The PDK used here is ASAP7 with modified .lib files: the timing, capacitance and power values were changed, while the .lef, .gds and wire RC files are unchanged. All results below are for the modified .lib, and differ from what the original PDK gives.

## src/rtl/pc_sequencer_if.sv

```systemverilog
// Fetch-side bundle for pc_sequencer: instruction-memory req/ack, decode valid/ready
// and the branch/jump redirect inputs coming back from decode.
interface pc_sequencer_if;
    logic        imem_req;
    logic [31:0] imem_addr;
    logic        imem_ack;
    logic [31:0] imem_rdata;
    logic        instr_valid;
    logic        instr_ready;
    logic [31:0] instr;
    logic [31:0] instr_pc;
    logic        branch_taken;
    logic        jump;
    logic [31:0] br_pcplus4;
    logic [31:0] signimm;
    logic [25:0] jump_index;

    modport master (
        output imem_req, imem_addr, instr_valid, instr, instr_pc,
        input  imem_ack, imem_rdata, instr_ready,
        input  branch_taken, jump, br_pcplus4, signimm, jump_index
    );

    modport slave (
        input  imem_req, imem_addr, instr_valid, instr, instr_pc,
        output imem_ack, imem_rdata, instr_ready,
        output branch_taken, jump, br_pcplus4, signimm, jump_index
    );
endinterface

```

## src/rtl/pc_sequencer.sv

```systemverilog
// MIPS instruction-fetch sequencer: owns the PC, fetches words over req/ack and presents them
// to decode over valid/ready, squashing fetches hit by a redirect. Macro REDIRECT_COUNT_EN adds redirect_count.
module pc_sequencer #(
    parameter logic [31:0] RESET_PC = 32'h0000_0000
) (
    input  logic              clk,
    input  logic              rst_n,
    pc_sequencer_if.master    bus
`ifdef REDIRECT_COUNT_EN
    ,
    output logic [15:0]       redirect_count
`endif
);

    typedef enum logic [1:0] {IDLE, FETCH, VALID, DISCARD} state_e;

    state_e      state_q, state_d;
    logic [31:0] pc_q, pc_d;
    logic [31:0] fetch_addr_q, fetch_addr_d;
    logic [31:0] instr_q, instr_d;
    logic [31:0] instr_pc_q, instr_pc_d;
    logic        redirect;
    logic [31:0] target;

    function automatic logic [31:0] branch_target(input logic [31:0] pcplus4,
                                                  input logic signed [31:0] imm);
        logic signed [31:0] offset;
        offset = imm <<< 2;
        return pcplus4 + offset;
    endfunction

    function automatic logic [31:0] jump_target(input logic [31:0] pcplus4,
                                                input logic [25:0] index);
        return {pcplus4[31:28], index, 2'b00};
    endfunction

    assign redirect = bus.branch_taken | bus.jump;
    assign target   = bus.jump ? jump_target(bus.br_pcplus4, bus.jump_index)
                               : branch_target(bus.br_pcplus4, bus.signimm);

    always_ff @(posedge clk or negedge rst_n) begin
        if (!rst_n) begin
            state_q      <= IDLE;
            pc_q         <= RESET_PC;
            fetch_addr_q <= RESET_PC;
            instr_q      <= '0;
            instr_pc_q   <= '0;
        end else begin
            state_q      <= state_d;
            pc_q         <= pc_d;
            fetch_addr_q <= fetch_addr_d;
            instr_q      <= instr_d;
            instr_pc_q   <= instr_pc_d;
        end
    end

    // A redirect while the fetch is still unacknowledged must park in DISCARD so the
    // address stays put until memory completes the old handshake.
    always_comb begin
        state_d = state_q;
        case (state_q)
            IDLE:    state_d = FETCH;
            FETCH: begin
                if (redirect)          state_d = bus.imem_ack ? FETCH : DISCARD;
                else if (bus.imem_ack) state_d = VALID;
            end
            VALID: begin
                if (redirect || bus.instr_ready) state_d = FETCH;
            end
            DISCARD: begin
                if (bus.imem_ack) state_d = FETCH;
            end
            default: state_d = IDLE;
        endcase
    end

    // Every new fetch launches from pc_d, which already carries any same-cycle redirect target.
    always_comb begin
        pc_d         = redirect ? target : pc_q;
        fetch_addr_d = fetch_addr_q;
        instr_d      = instr_q;
        instr_pc_d   = instr_pc_q;
        case (state_q)
            IDLE: fetch_addr_d = pc_d;
            FETCH: begin
                if (redirect) begin
                    if (bus.imem_ack) fetch_addr_d = pc_d;
                end else if (bus.imem_ack) begin
                    instr_d    = bus.imem_rdata;
                    instr_pc_d = fetch_addr_q;
                    pc_d       = fetch_addr_q + 32'd4;
                end
            end
            VALID: begin
                if (redirect || bus.instr_ready) fetch_addr_d = pc_d;
            end
            DISCARD: begin
                if (bus.imem_ack) fetch_addr_d = pc_d;
            end
            default: ;
        endcase
    end

    always_comb begin
        bus.imem_req    = (state_q == FETCH) || (state_q == DISCARD);
        bus.imem_addr   = fetch_addr_q;
        bus.instr_valid = (state_q == VALID);
        bus.instr       = instr_q;
        bus.instr_pc    = instr_pc_q;
    end

`ifdef REDIRECT_COUNT_EN
    logic [15:0] redirect_count_q, redirect_count_d;

    always_comb begin
        redirect_count_d = redirect_count_q;
        if (redirect && (redirect_count_q != 16'hFFFF))
            redirect_count_d = redirect_count_q + 16'd1;
    end

    always_ff @(posedge clk or negedge rst_n) begin
        if (!rst_n) redirect_count_q <= '0;
        else        redirect_count_q <= redirect_count_d;
    end

    assign redirect_count = redirect_count_q;
`endif

endmodule
```

## src/flat_wrapper.sv

```systemverilog
// flat-port wrapper written by rule: the top's interface ports become plain ports
module pc_sequencer_flat 
#(
    parameter logic [31:0] RESET_PC = 32'h0000_0000
)
  (clk, rst_n, bus_imem_req, bus_imem_addr, bus_instr_valid, bus_instr, bus_instr_pc, bus_imem_ack, bus_imem_rdata, bus_instr_ready, bus_branch_taken, bus_jump, bus_br_pcplus4, bus_signimm, bus_jump_index);
  pc_sequencer_if bus_i ();
  input  logic clk;
  input  logic rst_n;
  output wire logic [$bits(bus_i.imem_req)-1:0] bus_imem_req;
  output wire logic [$bits(bus_i.imem_addr)-1:0] bus_imem_addr;
  output wire logic [$bits(bus_i.instr_valid)-1:0] bus_instr_valid;
  output wire logic [$bits(bus_i.instr)-1:0] bus_instr;
  output wire logic [$bits(bus_i.instr_pc)-1:0] bus_instr_pc;
  input wire logic [$bits(bus_i.imem_ack)-1:0] bus_imem_ack;
  input wire logic [$bits(bus_i.imem_rdata)-1:0] bus_imem_rdata;
  input wire logic [$bits(bus_i.instr_ready)-1:0] bus_instr_ready;
  input wire logic [$bits(bus_i.branch_taken)-1:0] bus_branch_taken;
  input wire logic [$bits(bus_i.jump)-1:0] bus_jump;
  input wire logic [$bits(bus_i.br_pcplus4)-1:0] bus_br_pcplus4;
  input wire logic [$bits(bus_i.signimm)-1:0] bus_signimm;
  input wire logic [$bits(bus_i.jump_index)-1:0] bus_jump_index;
  assign bus_imem_req = bus_i.imem_req;
  assign bus_imem_addr = bus_i.imem_addr;
  assign bus_instr_valid = bus_i.instr_valid;
  assign bus_instr = bus_i.instr;
  assign bus_instr_pc = bus_i.instr_pc;
  assign bus_i.imem_ack = bus_imem_ack;
  assign bus_i.imem_rdata = bus_imem_rdata;
  assign bus_i.instr_ready = bus_instr_ready;
  assign bus_i.branch_taken = bus_branch_taken;
  assign bus_i.jump = bus_jump;
  assign bus_i.br_pcplus4 = bus_br_pcplus4;
  assign bus_i.signimm = bus_signimm;
  assign bus_i.jump_index = bus_jump_index;
  pc_sequencer #(.RESET_PC(RESET_PC)) u_core (.clk(clk), .rst_n(rst_n), .bus(bus_i));
endmodule
```

## config.mk

```make
export PLATFORM = asap7
export DESIGN_NAME = pc_sequencer_flat
export DESIGN_NICKNAME = d
export VERILOG_FILES = /design/src/rtl/pc_sequencer_if.sv /design/src/rtl/pc_sequencer.sv /design/src/flat_wrapper.sv
export SDC_FILE = /design/constraint.sdc
export NUM_CORES = 1
export LEC_CHECK = 0
export BUFFER_PORTS_ARGS = -buffer_cell BUFx2_ASAP7_75t_R
export CORE_UTILIZATION = 50
export CORNER = TC
export CTS_CLUSTER_DIAMETER = 15
export DETAILED_ROUTE_END_ITERATION = 7
export PLACE_DENSITY = 0.78
export SYNTH_ARGS = -nofsm -noshare
export SYNTH_HDL_FRONTEND = slang
export SYNTH_SLANG_ARGS = --single-unit
export TC_NLDM_LIB_FILES = /design/modified/asap7sc7p5t_AO_RVT_TT_nldm_211120.lib /design/modified/asap7sc7p5t_INVBUF_RVT_TT_nldm_220122.lib /design/modified/asap7sc7p5t_OA_RVT_TT_nldm_211120.lib /design/modified/asap7sc7p5t_SIMPLE_RVT_TT_nldm_211120.lib /design/modified/asap7sc7p5t_SEQ_RVT_TT_nldm_220123.lib
```

## constraint.sdc

```tcl
# times in ps, capacitances in fF
create_clock -name clk -period 420 [get_ports clk]
set_input_delay 84 -clock clk [delete_from_list [all_inputs] [get_ports clk]]
set_output_delay 84 -clock clk [all_outputs]
set_load 0.5 [all_outputs]
```

## asap7_excerpts/config.mk

```make
# Some lines of asap7/config.mk
# The design's config.mk overrides what is set with ?=.
export DONT_USE_CELLS          = *x1p*_ASAP7* *xp*_ASAP7*
export DONT_USE_CELLS          += SDF* ICG*
export IO_PLACER_H             ?= M4
export IO_PLACER_V             ?= M5
export PLACE_DENSITY ?= 0.60
export MIN_ROUTING_LAYER       ?= M2
export MIN_CLK_ROUTING_LAYER   ?= M4
export MAX_ROUTING_LAYER       ?= M7
```

## asap7_excerpts/tech.lef

```lef
# Some lines of asap7/lef/asap7_tech_1x_201209.lef
LAYER M1
  TYPE ROUTING ;
  DIRECTION VERTICAL ;
  PITCH 0.036 ;
  WIDTH 0.018 ;
END M1
LAYER M2
  TYPE ROUTING ;
  DIRECTION HORIZONTAL ;
  WIDTH 0.018 ;
  PITCH 0.045 0.036 ;
END M2
LAYER M3
  TYPE ROUTING ;
  DIRECTION VERTICAL ;
  PITCH 0.036 ;
  WIDTH 0.018 ;
END M3
LAYER M4
  TYPE ROUTING ;
  DIRECTION HORIZONTAL ;
  PITCH 0.048 ;
  WIDTH 0.024 ;
END M4
LAYER M5
  TYPE ROUTING ;
  DIRECTION VERTICAL ;
  PITCH 0.048 ;
  WIDTH 0.024 ;
END M5
LAYER M6
  TYPE ROUTING ;
  DIRECTION HORIZONTAL ;
  PITCH 0.064 ;
  WIDTH 0.032 ;
END M6
LAYER M7
  TYPE ROUTING ;
  DIRECTION VERTICAL ;
  PITCH 0.064 ;
  WIDTH 0.032 ;
  TYPE ROUTING ;
  DIRECTION VERTICAL ;
END M7
# Some lines of asap7/lef/asap7sc7p5t_28_R_1x_220121a.lef
SITE asap7sc7p5t
  CLASS CORE ;
  SIZE 0.054 BY 0.270 ;
END asap7sc7p5t
```

## asap7_excerpts/setRC.tcl

```tcl
# Some lines of asap7/setRC.tcl
# Resistance in kohm and capacitance in fF, per um of wire. Final timing uses extracted values instead.
set_layer_rc -layer M2 -resistance 4.62311E-02 -capacitance 1.84542E-01
set_layer_rc -layer M3 -resistance 3.63251E-02 -capacitance 1.53955E-01
set_layer_rc -layer M4 -resistance 2.03083E-02 -capacitance 1.89434E-01
set_layer_rc -layer M5 -resistance 1.93005E-02 -capacitance 1.71593E-01
set_layer_rc -layer M6 -resistance 1.18619E-02 -capacitance 1.76146E-01
set_layer_rc -layer M7 -resistance 1.25311E-02 -capacitance 1.47030E-01
set_wire_rc -signal -resistance 3.23151E-02 -capacitance 1.73323E-01
set_wire_rc -clock -resistance 5.13971E-02 -capacitance 1.44549E-01
```

## asap7_excerpts/modified/cells.lib

```liberty
/* Modified .lib (not the original ASAP7 values) */
/* Excerpt of the modified library that the flow read. Cells: for some kinds of gate, the type with
   the most total area after synthesis. Some cells of the worst setup path after synthesis are
   included. Some of that path's arcs have their delay table, with only the index points near the
   path's slews and loads. Where several tables fit an arc's edges, the slowest sets its delay;
   tables that set no delay on this path are left out. The other tables are samples, cut to their
   first index points. All files have the units and conditions of the first. Other cells, attributes
   and tables are omitted. */
/* /design/modified/asap7sc7p5t_AO_RVT_TT_nldm_211120.lib (modified) */
library (asap7sc7p5t_AO_RVT_TT_nldm_211120) {
  delay_model : table_lookup;
  capacitive_load_unit (1,ff);
  leakage_power_unit : "1pW";
  time_unit : "1ps";
  voltage_unit : "1V";
  nom_voltage : 0.7;
  lu_table_template (delay_template_7x7_x1) {
    variable_1 : input_net_transition;
    variable_2 : total_output_net_capacitance;
  }
  power_lut_template (power_template_7x7_x1) {
    variable_1 : input_transition_time;
    variable_2 : total_output_net_capacitance;
  }
  cell (AO211x2_ASAP7_75t_R) {
    area : 0.23328;
    pin (Y) {
      direction : output;
      function : "(A1 * A2) + (B) + (C)";
      timing () {
        related_pin : "A1";
        timing_sense : positive_unate;
        timing_type : combinational;
        cell_fall (delay_template_7x7_x1) {
          index_1 ("10, 20");
          index_2 ("2.88, 5.76, 11.52");
          values ( \
            "27.2841, 32.767, 42.4203", \
            "29.2446, 34.7267, 44.3815" \
          );
        }
      }
    }
    pin (A1) {
      direction : input;
      capacitance : 0.895605;
    }
    pin (A2) {
      direction : input;
      capacitance : 0.843866;
    }
    pin (B) {
      direction : input;
      capacitance : 0.811933;
    }
    pin (C) {
      direction : input;
      capacitance : 0.85127;
    }
  }
  cell (AO21x1_ASAP7_75t_R) {
    area : 0.08748;
    leakage_power () {
      value : 228.106;
    }
    pin (Y) {
      direction : output;
      function : "(A1 * A2) + (B)";
      internal_power () {
        related_pin : "B";
        when : "(!A1 * !A2)";
        rise_power (power_template_7x7_x1) {
          index_1 ("5, 10, 20");
          index_2 ("0.72, 1.44, 2.88");
          values ( \
            "0.173844, 0.180817, 0.186525", \
            "0.166689, 0.173268, 0.179186", \
            "0.159678, 0.165223, 0.172691" \
          );
        }
      }
    }
    pin (A1) {
      direction : input;
      capacitance : 0.550465;
    }
    pin (A2) {
      direction : input;
      capacitance : 0.56432;
    }
    pin (B) {
      direction : input;
      capacitance : 0.56503;
    }
  }
}
/* /design/modified/asap7sc7p5t_INVBUF_RVT_TT_nldm_220122.lib (modified) */
library (asap7sc7p5t_INVBUF_RVT_TT_nldm_211120) {
  lu_table_template (delay_template_7x7_x1) {
    variable_1 : input_net_transition;
    variable_2 : total_output_net_capacitance;
  }
  cell (BUFx2_ASAP7_75t_R) {
    area : 0.0729;
    leakage_power () {
      value : 260.574;
    }
    pin (Y) {
      direction : output;
      function : "A";
      timing () {
        related_pin : "A";
        timing_sense : positive_unate;
        timing_type : combinational;
        cell_rise (delay_template_7x7_x1) {
          index_1 ("5, 10, 20");
          index_2 ("1.44, 2.88, 5.76");
          values ( \
            "11.826, 14.1413, 18.3136", \
            "13.0674, 15.3341, 19.5828", \
            "15.3233, 17.6053, 21.7592" \
          );
        }
      }
    }
    pin (A) {
      direction : input;
      capacitance : 0.523593;
    }
  }
  cell (INVx1_ASAP7_75t_R) {
    area : 0.04374;
    leakage_power () {
      value : 75.715;
    }
    pin (Y) {
      direction : output;
      function : "!A";
      timing () {
        related_pin : "A";
        timing_sense : negative_unate;
        timing_type : combinational;
        cell_fall (delay_template_7x7_x1) {
          index_1 ("10, 20, 40, 80");
          index_2 ("0.72, 1.44, 2.88");
          values ( \
            "5.16772, 6.80693, 9.94066", \
            "6.77109, 8.96078, 12.3291", \
            "8.89023, 11.9411, 16.4707", \
            "11.6295, 15.891, 22.2417" \
          );
        }
      }
    }
    pin (A) {
      direction : input;
      capacitance : 0.477345;
    }
  }
}
/* /design/modified/asap7sc7p5t_OA_RVT_TT_nldm_211120.lib (modified) */
library (asap7sc7p5t_OA_RVT_TT_nldm_211120) {
  lu_table_template (delay_template_7x7_x1) {
    variable_1 : input_net_transition;
    variable_2 : total_output_net_capacitance;
  }
  cell (OA211x2_ASAP7_75t_R) {
    area : 0.11664;
    pin (Y) {
      direction : output;
      function : "(A1 * B * C) + (A2 * B * C)";
      timing () {
        related_pin : "A2";
        timing_sense : positive_unate;
        timing_type : combinational;
        cell_fall (delay_template_7x7_x1) {
          index_1 ("5, 10, 20");
          index_2 ("1.44, 2.88");
          values ( \
            "27.7709, 31.2648", \
            "28.9406, 32.4241", \
            "31.4983, 34.978" \
          );
        }
      }
    }
    pin (A1) {
      direction : input;
      capacitance : 0.517378;
    }
    pin (A2) {
      direction : input;
      capacitance : 0.547922;
    }
    pin (B) {
      direction : input;
      capacitance : 0.417441;
    }
    pin (C) {
      direction : input;
      capacitance : 0.428721;
    }
  }
  cell (OA21x2_ASAP7_75t_R) {
    area : 0.10206;
    leakage_power () {
      value : 236.503;
    }
    pin (Y) {
      direction : output;
      function : "(A1 * B) + (A2 * B)";
    }
    pin (A1) {
      direction : input;
      capacitance : 0.587965;
    }
    pin (A2) {
      direction : input;
      capacitance : 0.619984;
    }
    pin (B) {
      direction : input;
      capacitance : 0.607013;
    }
  }
}
/* /design/modified/asap7sc7p5t_SIMPLE_RVT_TT_nldm_211120.lib (modified) */
library (asap7sc7p5t_SIMPLE_RVT_TT_nldm_211120) {
  lu_table_template (delay_template_7x7_x1) {
    variable_1 : input_net_transition;
    variable_2 : total_output_net_capacitance;
  }
  power_lut_template (power_template_7x7_x1) {
    variable_1 : input_transition_time;
    variable_2 : total_output_net_capacitance;
  }
  cell (AND2x2_ASAP7_75t_R) {
    area : 0.08748;
    leakage_power () {
      value : 221.683;
    }
    pin (Y) {
      direction : output;
      function : "(A * B)";
      timing () {
        related_pin : "A";
        timing_sense : positive_unate;
        timing_type : combinational;
        cell_fall (delay_template_7x7_x1) {
          index_1 ("5, 10");
          index_2 ("1.44, 2.88");
          values ( \
            "12.395, 14.3368", \
            "13.4695, 15.4713" \
          );
        }
      }
    }
    pin (A) {
      direction : input;
      capacitance : 0.434993;
    }
    pin (B) {
      direction : input;
      capacitance : 0.47369;
    }
  }
  cell (FAx1_ASAP7_75t_R) {
    area : 0.20412;
    pin (CON) {
      direction : output;
      function : "(!A * !B) + (!A * !CI) + (!B * !CI)";
      timing () {
        related_pin : "CI";
        timing_sense : negative_unate;
        timing_type : combinational;
        when : "(!A * B)";
        cell_rise (delay_template_7x7_x1) {
          index_1 ("5, 10");
          index_2 ("0.72, 1.44, 2.88");
          values ( \
            "14.4528, 18.9999, 27.9083", \
            "15.6564, 20.1845, 29.1003" \
          );
        }
      }
    }
    pin (SN) {
      direction : output;
      function : "(A * B * !CI) + (A * !B * CI) + (!A * B * CI) + (!A * !B * !CI)";
    }
    pin (A) {
      direction : input;
      capacitance : 2.02793;
    }
    pin (B) {
      direction : input;
      capacitance : 2.21635;
    }
    pin (CI) {
      direction : input;
      capacitance : 1.65885;
    }
  }
  cell (MAJx2_ASAP7_75t_R) {
    area : 0.13122;
    leakage_power () {
      value : 350.021;
    }
    pin (Y) {
      direction : output;
      function : "(A * B) + (A * C) + (B * C)";
      timing () {
        related_pin : "C";
        timing_sense : positive_unate;
        timing_type : combinational;
        when : "(!A * B)";
        cell_fall (delay_template_7x7_x1) {
          index_1 ("5, 10, 20");
          index_2 ("1.44, 2.88");
          values ( \
            "21.14, 23.9101", \
            "22.4074, 25.1808", \
            "24.6528, 27.4269" \
          );
        }
      }
    }
    pin (A) {
      direction : input;
      capacitance : 0.663356;
    }
    pin (B) {
      direction : input;
      capacitance : 1.25176;
    }
    pin (C) {
      direction : input;
      capacitance : 1.0645;
    }
  }
  cell (NAND2x1_ASAP7_75t_R) {
    area : 0.08748;
    leakage_power () {
      value : 103.096;
    }
    pin (Y) {
      direction : output;
      function : "(!A) + (!B)";
      timing () {
        related_pin : "A";
        timing_sense : negative_unate;
        timing_type : combinational;
        cell_rise (delay_template_7x7_x1) {
          index_1 ("5, 10, 20");
          index_2 ("0.72, 1.44, 2.88");
          values ( \
            "9.33939, 12.0072, 17.2105", \
            "10.8833, 13.6386, 18.8246", \
            "14.1756, 16.879, 22.1293" \
          );
        }
      }
    }
    pin (A) {
      direction : input;
      capacitance : 1.0892;
    }
    pin (B) {
      direction : input;
      capacitance : 1.08936;
    }
  }
  cell (NOR2x1_ASAP7_75t_R) {
    area : 0.08748;
    leakage_power () {
      value : 122.274;
    }
    pin (Y) {
      direction : output;
      function : "(!A * !B)";
      timing () {
        related_pin : "A";
        timing_sense : negative_unate;
        timing_type : combinational;
        cell_rise (delay_template_7x7_x1) {
          index_1 ("5, 10");
          index_2 ("0.72, 1.44, 2.88");
          values ( \
            "5.88756, 7.66735, 11.1736", \
            "6.84139, 8.63524, 12.1597" \
          );
        }
      }
    }
    pin (A) {
      direction : input;
      capacitance : 1.02139;
    }
    pin (B) {
      direction : input;
      capacitance : 1.03752;
    }
  }
  cell (OR3x1_ASAP7_75t_R) {
    area : 0.08748;
    leakage_power () {
      value : 134.35;
    }
    pin (Y) {
      direction : output;
      function : "(A) + (B) + (C)";
      timing () {
        related_pin : "A";
        timing_sense : positive_unate;
        timing_type : combinational;
        cell_rise (delay_template_7x7_x1) {
          index_1 ("5, 10");
          index_2 ("0.72, 1.44");
          values ( \
            "7.18454, 8.8371", \
            "8.08942, 9.73885" \
          );
        }
      }
      internal_power () {
        related_pin : "C";
        rise_power (power_template_7x7_x1) {
          index_1 ("5, 10");
          index_2 ("0.72, 1.44");
          values ( \
            "0.0879045, 0.0915824", \
            "0.0846635, 0.088273" \
          );
        }
      }
    }
    pin (A) {
      direction : input;
      capacitance : 0.425886;
    }
    pin (B) {
      direction : input;
      capacitance : 0.398205;
    }
    pin (C) {
      direction : input;
      capacitance : 0.398411;
    }
  }
  cell (TIEHIx1_ASAP7_75t_R) {
    area : 0.04374;
    leakage_power () {
      value : 1.21003;
    }
    pin (H) {
      direction : output;
      function : "1";
    }
  }
  cell (XOR2x2_ASAP7_75t_R) {
    area : 0.16038;
    leakage_power () {
      value : 430.731;
    }
    pin (Y) {
      direction : output;
      function : "(A * !B) + (!A * B)";
      timing () {
        related_pin : "B";
        timing_sense : positive_unate;
        timing_type : combinational;
        when : "!A";
        cell_fall (delay_template_7x7_x1) {
          index_1 ("20, 40");
          index_2 ("1.44, 2.88");
          values ( \
            "25.7557, 28.8323", \
            "29.9203, 33.0069" \
          );
        }
      }
    }
    pin (A) {
      direction : input;
      capacitance : 0.893212;
    }
    pin (B) {
      direction : input;
      capacitance : 0.94287;
    }
  }
}
/* /design/modified/asap7sc7p5t_SEQ_RVT_TT_nldm_220123.lib (modified) */
library (asap7sc7p5t_SEQ_RVT_TT_nldm_220123) {
  lu_table_template (delay_template_7x7) {
    variable_1 : input_net_transition;
    variable_2 : total_output_net_capacitance;
  }
  power_lut_template (passive_power_template_7x1) {
    variable_1 : input_transition_time;
  }
  cell (DFFASRHQNx1_ASAP7_75t_R) {
    area : 0.37908;
    leakage_power () {
      value : 548.255;
    }
    pin (QN) {
      direction : output;
      function : "IQN";
      timing () {
        related_pin : "CLK";
        timing_sense : non_unate;
        timing_type : rising_edge;
        cell_rise (delay_template_7x7) {
          index_1 ("5, 10");
          index_2 ("0.72, 1.44");
          values ( \
            "31.7973, 35.013", \
            "32.8666, 36.0813" \
          );
        }
      }
    }
    pin (CLK) {
      direction : input;
      capacitance : 0.50456;
      internal_power () {
        when : "(!D * !RESETN * !SETN * !QN)";
        rise_power (passive_power_template_7x1) {
          index_1 ("5, 10");
          values ( \
            "0.325757, 0.322212" \
          );
        }
      }
    }
    pin (D) {
      direction : input;
      capacitance : 0.61223;
    }
    pin (RESETN) {
      direction : input;
      capacitance : 0.806371;
    }
    pin (SETN) {
      direction : input;
      capacitance : 1.1766;
    }
    ff (IQN,IQNN) {
      clear : "!SETN";
      clocked_on : "CLK";
      next_state : "!D";
      preset : "!RESETN";
    }
  }
}
```

Results with the modified .lib:
; Word level (Yosys, flattened, before mapping)
; Index checks and enable logic that the tools add are counted.
[word_totals]
ff_bits = 130
output_inout_bits = 98
elab_cells = 37
[op_classes]
add_sub_neg = 2
n_eq_ne = 7
n_mux = 15
bitwise_logic = 2
n_reduce_logical = 6
[op_table]
columns = operator, n
row1 = 32-bit 2-to-1 mux, 8
row2 = 32-bit one-hot mux with 4 select lines, 1
row3 = 32-bit by 3-bit adder with 32-bit output (second input constant), 1
row4 = 32-bit adder, 1
row5 = 2-bit 2-to-1 mux, 5
row6 = 2-bit one-hot mux with 4 select lines, 1
row7 = 3-bit AND reduction, 2
row8 = 2-bit == test (second input constant), 2
row9 = 2-bit by 1-bit != test with 1-bit output (second input constant), 2
row10 = 3-bit by 2-bit != test with 1-bit output (second input constant), 1
row11 = 2-bit by 1-bit == test with 1-bit output (second input constant), 1
row12 = 2-bit zero test, 1
row13 = 1-bit logical OR, 2
row14 = 2-bit != test (second input constant), 1
row15 = 2-bit AND reduction, 1
row16 = 1-bit inverter, 1
row17 = 1-bit OR, 1

; Logic depth before layout (Yosys ltp)
[logic_depth]
ltp_word = 6
ltp_mapped = 11
depth_no_buf = 10

; Worst setup path after synthesis
; Ideal clock, no wire load.
[synth_timing]
kind = in2reg
from = input port bus_signimm[0]
to = register u_core.fetch_addr_q[20] (netlist: u_core.bus.imem_addr[20])
setup_ps = 5.0
t_arrival_ps = 323.5
setup_slack_ps = 91.5
stages = 10
path_buffers = 0
cell_sequence = AND2x2 -> FAx1 -> INVx1 -> MAJx2 -> OA211x2 -> OA211x2 -> AO211x2 -> XOR2x2 -> AO222x2 -> OA21x2
[synth_between]
elab_chain_len = 6
elab_cells_between_ends = 7
[synth_lines]
columns = item, line
row1 = from (decl), flat_wrapper.sv:21  ; input wire logic [$bits(bus_i.signimm)-1:0] bus_signimm;
row2 = 32-bit adder (*), pc_sequencer.sv:29  ; return pcplus4 + offset;
row3 = 32-bit 2-to-1 mux (*), pc_sequencer.sv:38  ; assign target = bus.jump ? jump_target(bus.br_pcplus4, bus.jump_index)
row4 = 32-bit 2-to-1 mux (*), pc_sequencer.sv:79  ; pc_d = redirect ? target : pc_q;
row5 = 32-bit 2-to-1 mux, "pc_sequencer.sv:87, pc_sequencer.sv:98"
row6 = 32-bit 2-to-1 mux, pc_sequencer.sv:86  ; if (redirect) begin
row7 = 32-bit one-hot mux with 4 select lines (*), pc_sequencer.sv:83  ; case (state_q)
row8 = to (signal assigned), pc_sequencer.sv:51  ; fetch_addr_q <= fetch_addr_d;
row9 = to (decl), pc_sequencer.sv:19  ; logic [31:0] fetch_addr_q, fetch_addr_d;
; Mark *: on every way between the ends. The rest lies on a longest branch, timed or not. The select of a mux whose other input is x is not followed.
; A chain may end at the register's enable or synchronous reset.

; Worst setup path after layout
; Same ends and word-level chain as after synthesis.

; The excerpt's cells in the synthesized netlist
[synth_cell_usage]
columns = cell, n, area_um2
row1 = DFFASRHQNx1, 130, 49.280
row2 = AO21x1, 111, 9.710
row3 = OR3x1, 80, 6.998
row4 = OA21x2, 63, 6.430
row5 = XOR2x2, 38, 6.094
row6 = INVx1, 125, 5.468
row7 = AND2x2, 62, 5.424
row8 = BUFx2, 65, 4.738
row9 = NAND2x1, 28, 2.449
row10 = OA211x2, 21, 2.449
row11 = NOR2x1, 27, 2.362
row12 = MAJx2, 17, 2.231
row13 = AO211x2, 2, 0.467
row14 = FAx1, 1, 0.204
row15 = TIEHIx1, 1, 0.044
row16 = other types (27), 278, 34.671
row17 = total, 1049, 139.020

; Worst setup path after synthesis, arc by arc
; Ideal clock, no wire load.
[synth_path_start]
kind = in2reg
input_arrival_ps = 84.0
[synth_arcs]
columns = cell, arc, edge_in_out, in_slew_ps, load_fF, arc_delay_ps
row1 = AND2x2, A -> Y, fall -> fall, 0.0, 1.66, 11.6
row2 = FAx1, CI -> CON, fall -> rise, 6.6, 1.42, 19.3
row3 = INVx1, A -> Y, rise -> fall, 35.0, 1.06, 9.7
row4 = MAJx2, C -> Y, fall -> fall, 10.5, 1.56, 22.7
row5 = OA211x2, A2 -> Y, fall -> fall, 9.9, 1.54, 29.2
row6 = OA211x2, A2 -> Y, fall -> fall, 14.0, 1.92, 31.1
row7 = AO211x2, A1 -> Y, fall -> fall, 15.2, 4.94, 32.2
row8 = XOR2x2, B -> Y, fall -> fall, 21.4, 1.03, 25.2
row9 = AO222x2, C2 -> Y, fall -> fall, 9.0, 0.62, 37.5
row10 = OA21x2, A2 -> Y, fall -> fall, 12.3, 0.61, 21.0
[synth_path_end]
t_arrival_ps = 323.5
t_required_ps = 415.0
setup_slack_ps = 91.5

Results with the modified .lib:
==> flow_summary.toml <==
[clocking]
cts_hold_buf = 0
cts_setup_buffers = 0
path_clk_slew_ps = 10
clock_sink_count = 130
cts_root_buffer = "BUFx4"
cts_tree = "built"
numCtsBuffers = 17
clk_latency_ps = 58
htreeDepth = 4
cts_resized = 0
cts_max_path_buffers = 2

[finish]
final_cell_mix = "BUFx2, DFFASRHQNx1, TIEHIx1"
fin_nets = 1494
final_util_pct = 60.7
syn_to_final_growth_pct = 19.6
fillers = 1565
drive_gt1_share_pct = 40.4
final_area_um2 = 166
regArea_um2 = 49.3
diodes = 0
multi_input_comb_area_um2 = 79.1
layout_commonest_cell = "BUFx2"

[logic_synthesis]
synth_cell_types = 42
synthFlopType = "DFFASRHQNx1"
syn_inst = 1049
syn_area_um2 = 139
synthArstFlopShare_pct = 100
syn_avg_cell_area_um2 = 0.133
yosysWarnings = 1
seq_area_frac_synth_pct = 35.4
synth-seq-cells = 130

[timing]
finalMaxSlewViolations = 0
finalHoldViolations = 0
setup_viol = 0
post-route-period-util_pct = 73.3
worst_slack_ps = 112
clock.fmax_mhz = 3250
finalSetupTns_ps = 0
tightest_slew_ps = 231
rsz0062_at_grt = "no"
relSlewSlack_pct = 27.8
fin_crit_ps = 308
fin_skew_ps = 6.79

[worst_setup_path]
arrival_ps = 354
critPathMaxFanout = 7
timing.rr.start = "u_core.state_q[0]"
critPathLaunch = "bus_signimm[0]"
slowest_stage = "AO222x2"
crit_type = "primary input to register"
reg2reg_slack_ps = 145
endpoint = "u_core.bus.imem_addr[20]"
crit_top_cell = "OA211x2"
slowest_delay_ps = 39
r2r-end = "u_core.pc_q[27]"
required_ps = 466
cp-start-kind = "primary input"
cp_cell_sequence = "BUFx2, AND2x2, FAx1, INVx1, MAJx2, OA211x2, OA211x2, AO211x2, XOR2x2, AO222x2, OA21x2"
r2r.worst_path.cells = 4
crit_path_end_kind = "register"

[routing]
wire_per_inst_um = 2.19
drt-initial-drc-count = 334
dr_total_vias = 11200
finalWirelength_mm = 3.28
drtPass1Iterations = 4
route.antenna.remaining_nets = 0
viasPerCell = 7.50
drc = 0

[global_route]
grt.overflow.total = 0
grt_pass1_wl_mm = 5.12
grt_pass1_vias = 10300
track_usage_pct = 11.3
grt_max_degree = 68

[placed_design]
io_buffers = 223
place_hpwl_mm = 2.50
place.gp.congestion = 0.571
post_dp_cell_area_um2 = 161
pre_cts_ws_ps = 60.9

[power]
p_leak_nw = 193
vdd_ir_drop_max_uv = 6710
power.density_mw_per_mm2 = 10400

[min_path]
hold_class = "register to register"
worstHoldStart = "u_core.bus.imem_addr[0]"

[floorplanning]
initial_core_util_pct = 50.8
die_x_um = 18.7
die_h_um = 18.7
core_area_um2 = 274
ioPinCount = 226
dieArea_um2 = 349
num_rows = 61

[flow_run]
drv_cap = 0

[outcome]
status = "completed"
[registers in the layout, summed over array words and instances, names as in the netlist]
name                  flops
u_core.bus.instr_pc      32
u_core.bus.imem_addr     32
u_core.bus.instr         32
u_core.state_q            2
u_core.pc_q              32
[layout make-up]
class,count,share of cell area (%)
clock buffer,19,2.17
clock inverter,12,1.23
inverter,126,3.32
multi-input combinational,725,47.6
sequential,130,29.6
tap,122,2.14
tie,130,3.42
timing repair buffer,235,10.5
[power by group]
group,switching (W),internal (W),leakage [nW]
logic,0.000237,0.000429,137
clock network,0.000164,0.000323,12.3
registers,0.0000406,0.000532,43.7
[kinds of logic (layout without fill, tap and decap cells)]
kind of cell	count (synthesis)	in the layout	share of synthesized area, %
compound gates	322	322	26.9
xor+xnor	64	64	7.38
fa+ha+maj	18	18	1.75
buf+inv	193	392	7.59
flops	130	130	35.4
other cells	1	130	0.0315
simple gates	321	321	20.9
[Yosys cell counts (2+ instances only)]
library cell / number / share of area (%)
AOI211x1: 8 / 1.0
OAI21x1: 27 / 2.3
AND2x2: 62 / 3.9
NOR3x1: 2 / 0.23
AO221x1: 16 / 1.7
INVx1: 125 / 3.9
OR5x1: 6 / 0.50
AO211x2: 2 / 0.34
OR2x2: 25 / 1.6
NOR2x1: 27 / 1.7
AO32x1: 10 / 0.84
XOR2x2: 38 / 4.4
AND3x1: 59 / 3.7
OR3x1: 80 / 5.0
BUFx2: 65 / 3.4
MAJx2: 17 / 1.6
NAND2x1: 28 / 1.8
XNOR2x2: 26 / 3.0
AO31x2: 6 / 1.0
AO21x1: 111 / 7.0
OA211x2: 21 / 1.8
OA22x2: 9 / 0.94
OR4x1: 11 / 0.81
AND4x1: 14 / 1.0
AOI21x1: 10 / 0.84
NAND3x1: 2 / 0.23
AO22x1: 12 / 1.1
AO222x2: 6 / 0.76
OA31x2: 10 / 1.6
AOI22x1: 6 / 0.63
DFFASRHQNx1: 130 / 35
OA21x2: 63 / 4.6
BUFx6f: 2 / 0.21
AND5x1: 5 / 0.42
[stage by stage]
stage                     power, W  cells  hold WS (ps)
after floorplan            0.00105   1178          35.2
after CTS                  0.00173   1499          36.4
after detailed placement   0.00124   1468          36.5
final                      0.00173   1499          36.0
after global placement     0.00124   1468          36.3
after global routing       0.00177   1499          36.7
[per-layer routing]
| layer | up-vias | global-route usage (%) | wire (um) |
|---|---|---|---|
| M6 | 0 | 0 | 0 |
| M3 | 852 | 21.9 | 1530 |
| M2 | 6094 | 27.1 | 1200 |
| M4 | 115 | 3.94 | 436 |
| M1 | 4180 | - | - |
| M7 | - | 0 | 0 |
| M5 | 0 | 2.90 | 115 |
[worst min path at each step]
| stage | end | depth (start not counted) |
|---|---|---|
| after global placement | u_core.bus.imem_addr[0] | 1 |
| after CTS | u_core.bus.imem_addr[0] | 1 |
| after detailed placement | u_core.bus.imem_addr[0] | 1 |
| after floorplan | u_core.bus.imem_addr[0] | 1 |
| final | u_core.bus.imem_addr[0] | 1 |
| after global routing | u_core.bus.imem_addr[0] | 1 |
[critical path, delay by kind of cell]
family | cells | cell delay [ps]
AO/OA/AOI/OAI | 5 | 157
adder cells (fa/ha/maj) | 2 | 44
AND/OR/NAND/NOR | 1 | 14
XOR/XNOR | 1 | 28
buffers and inverters | 2 | 24
Power figures use the tool's default switching activity.
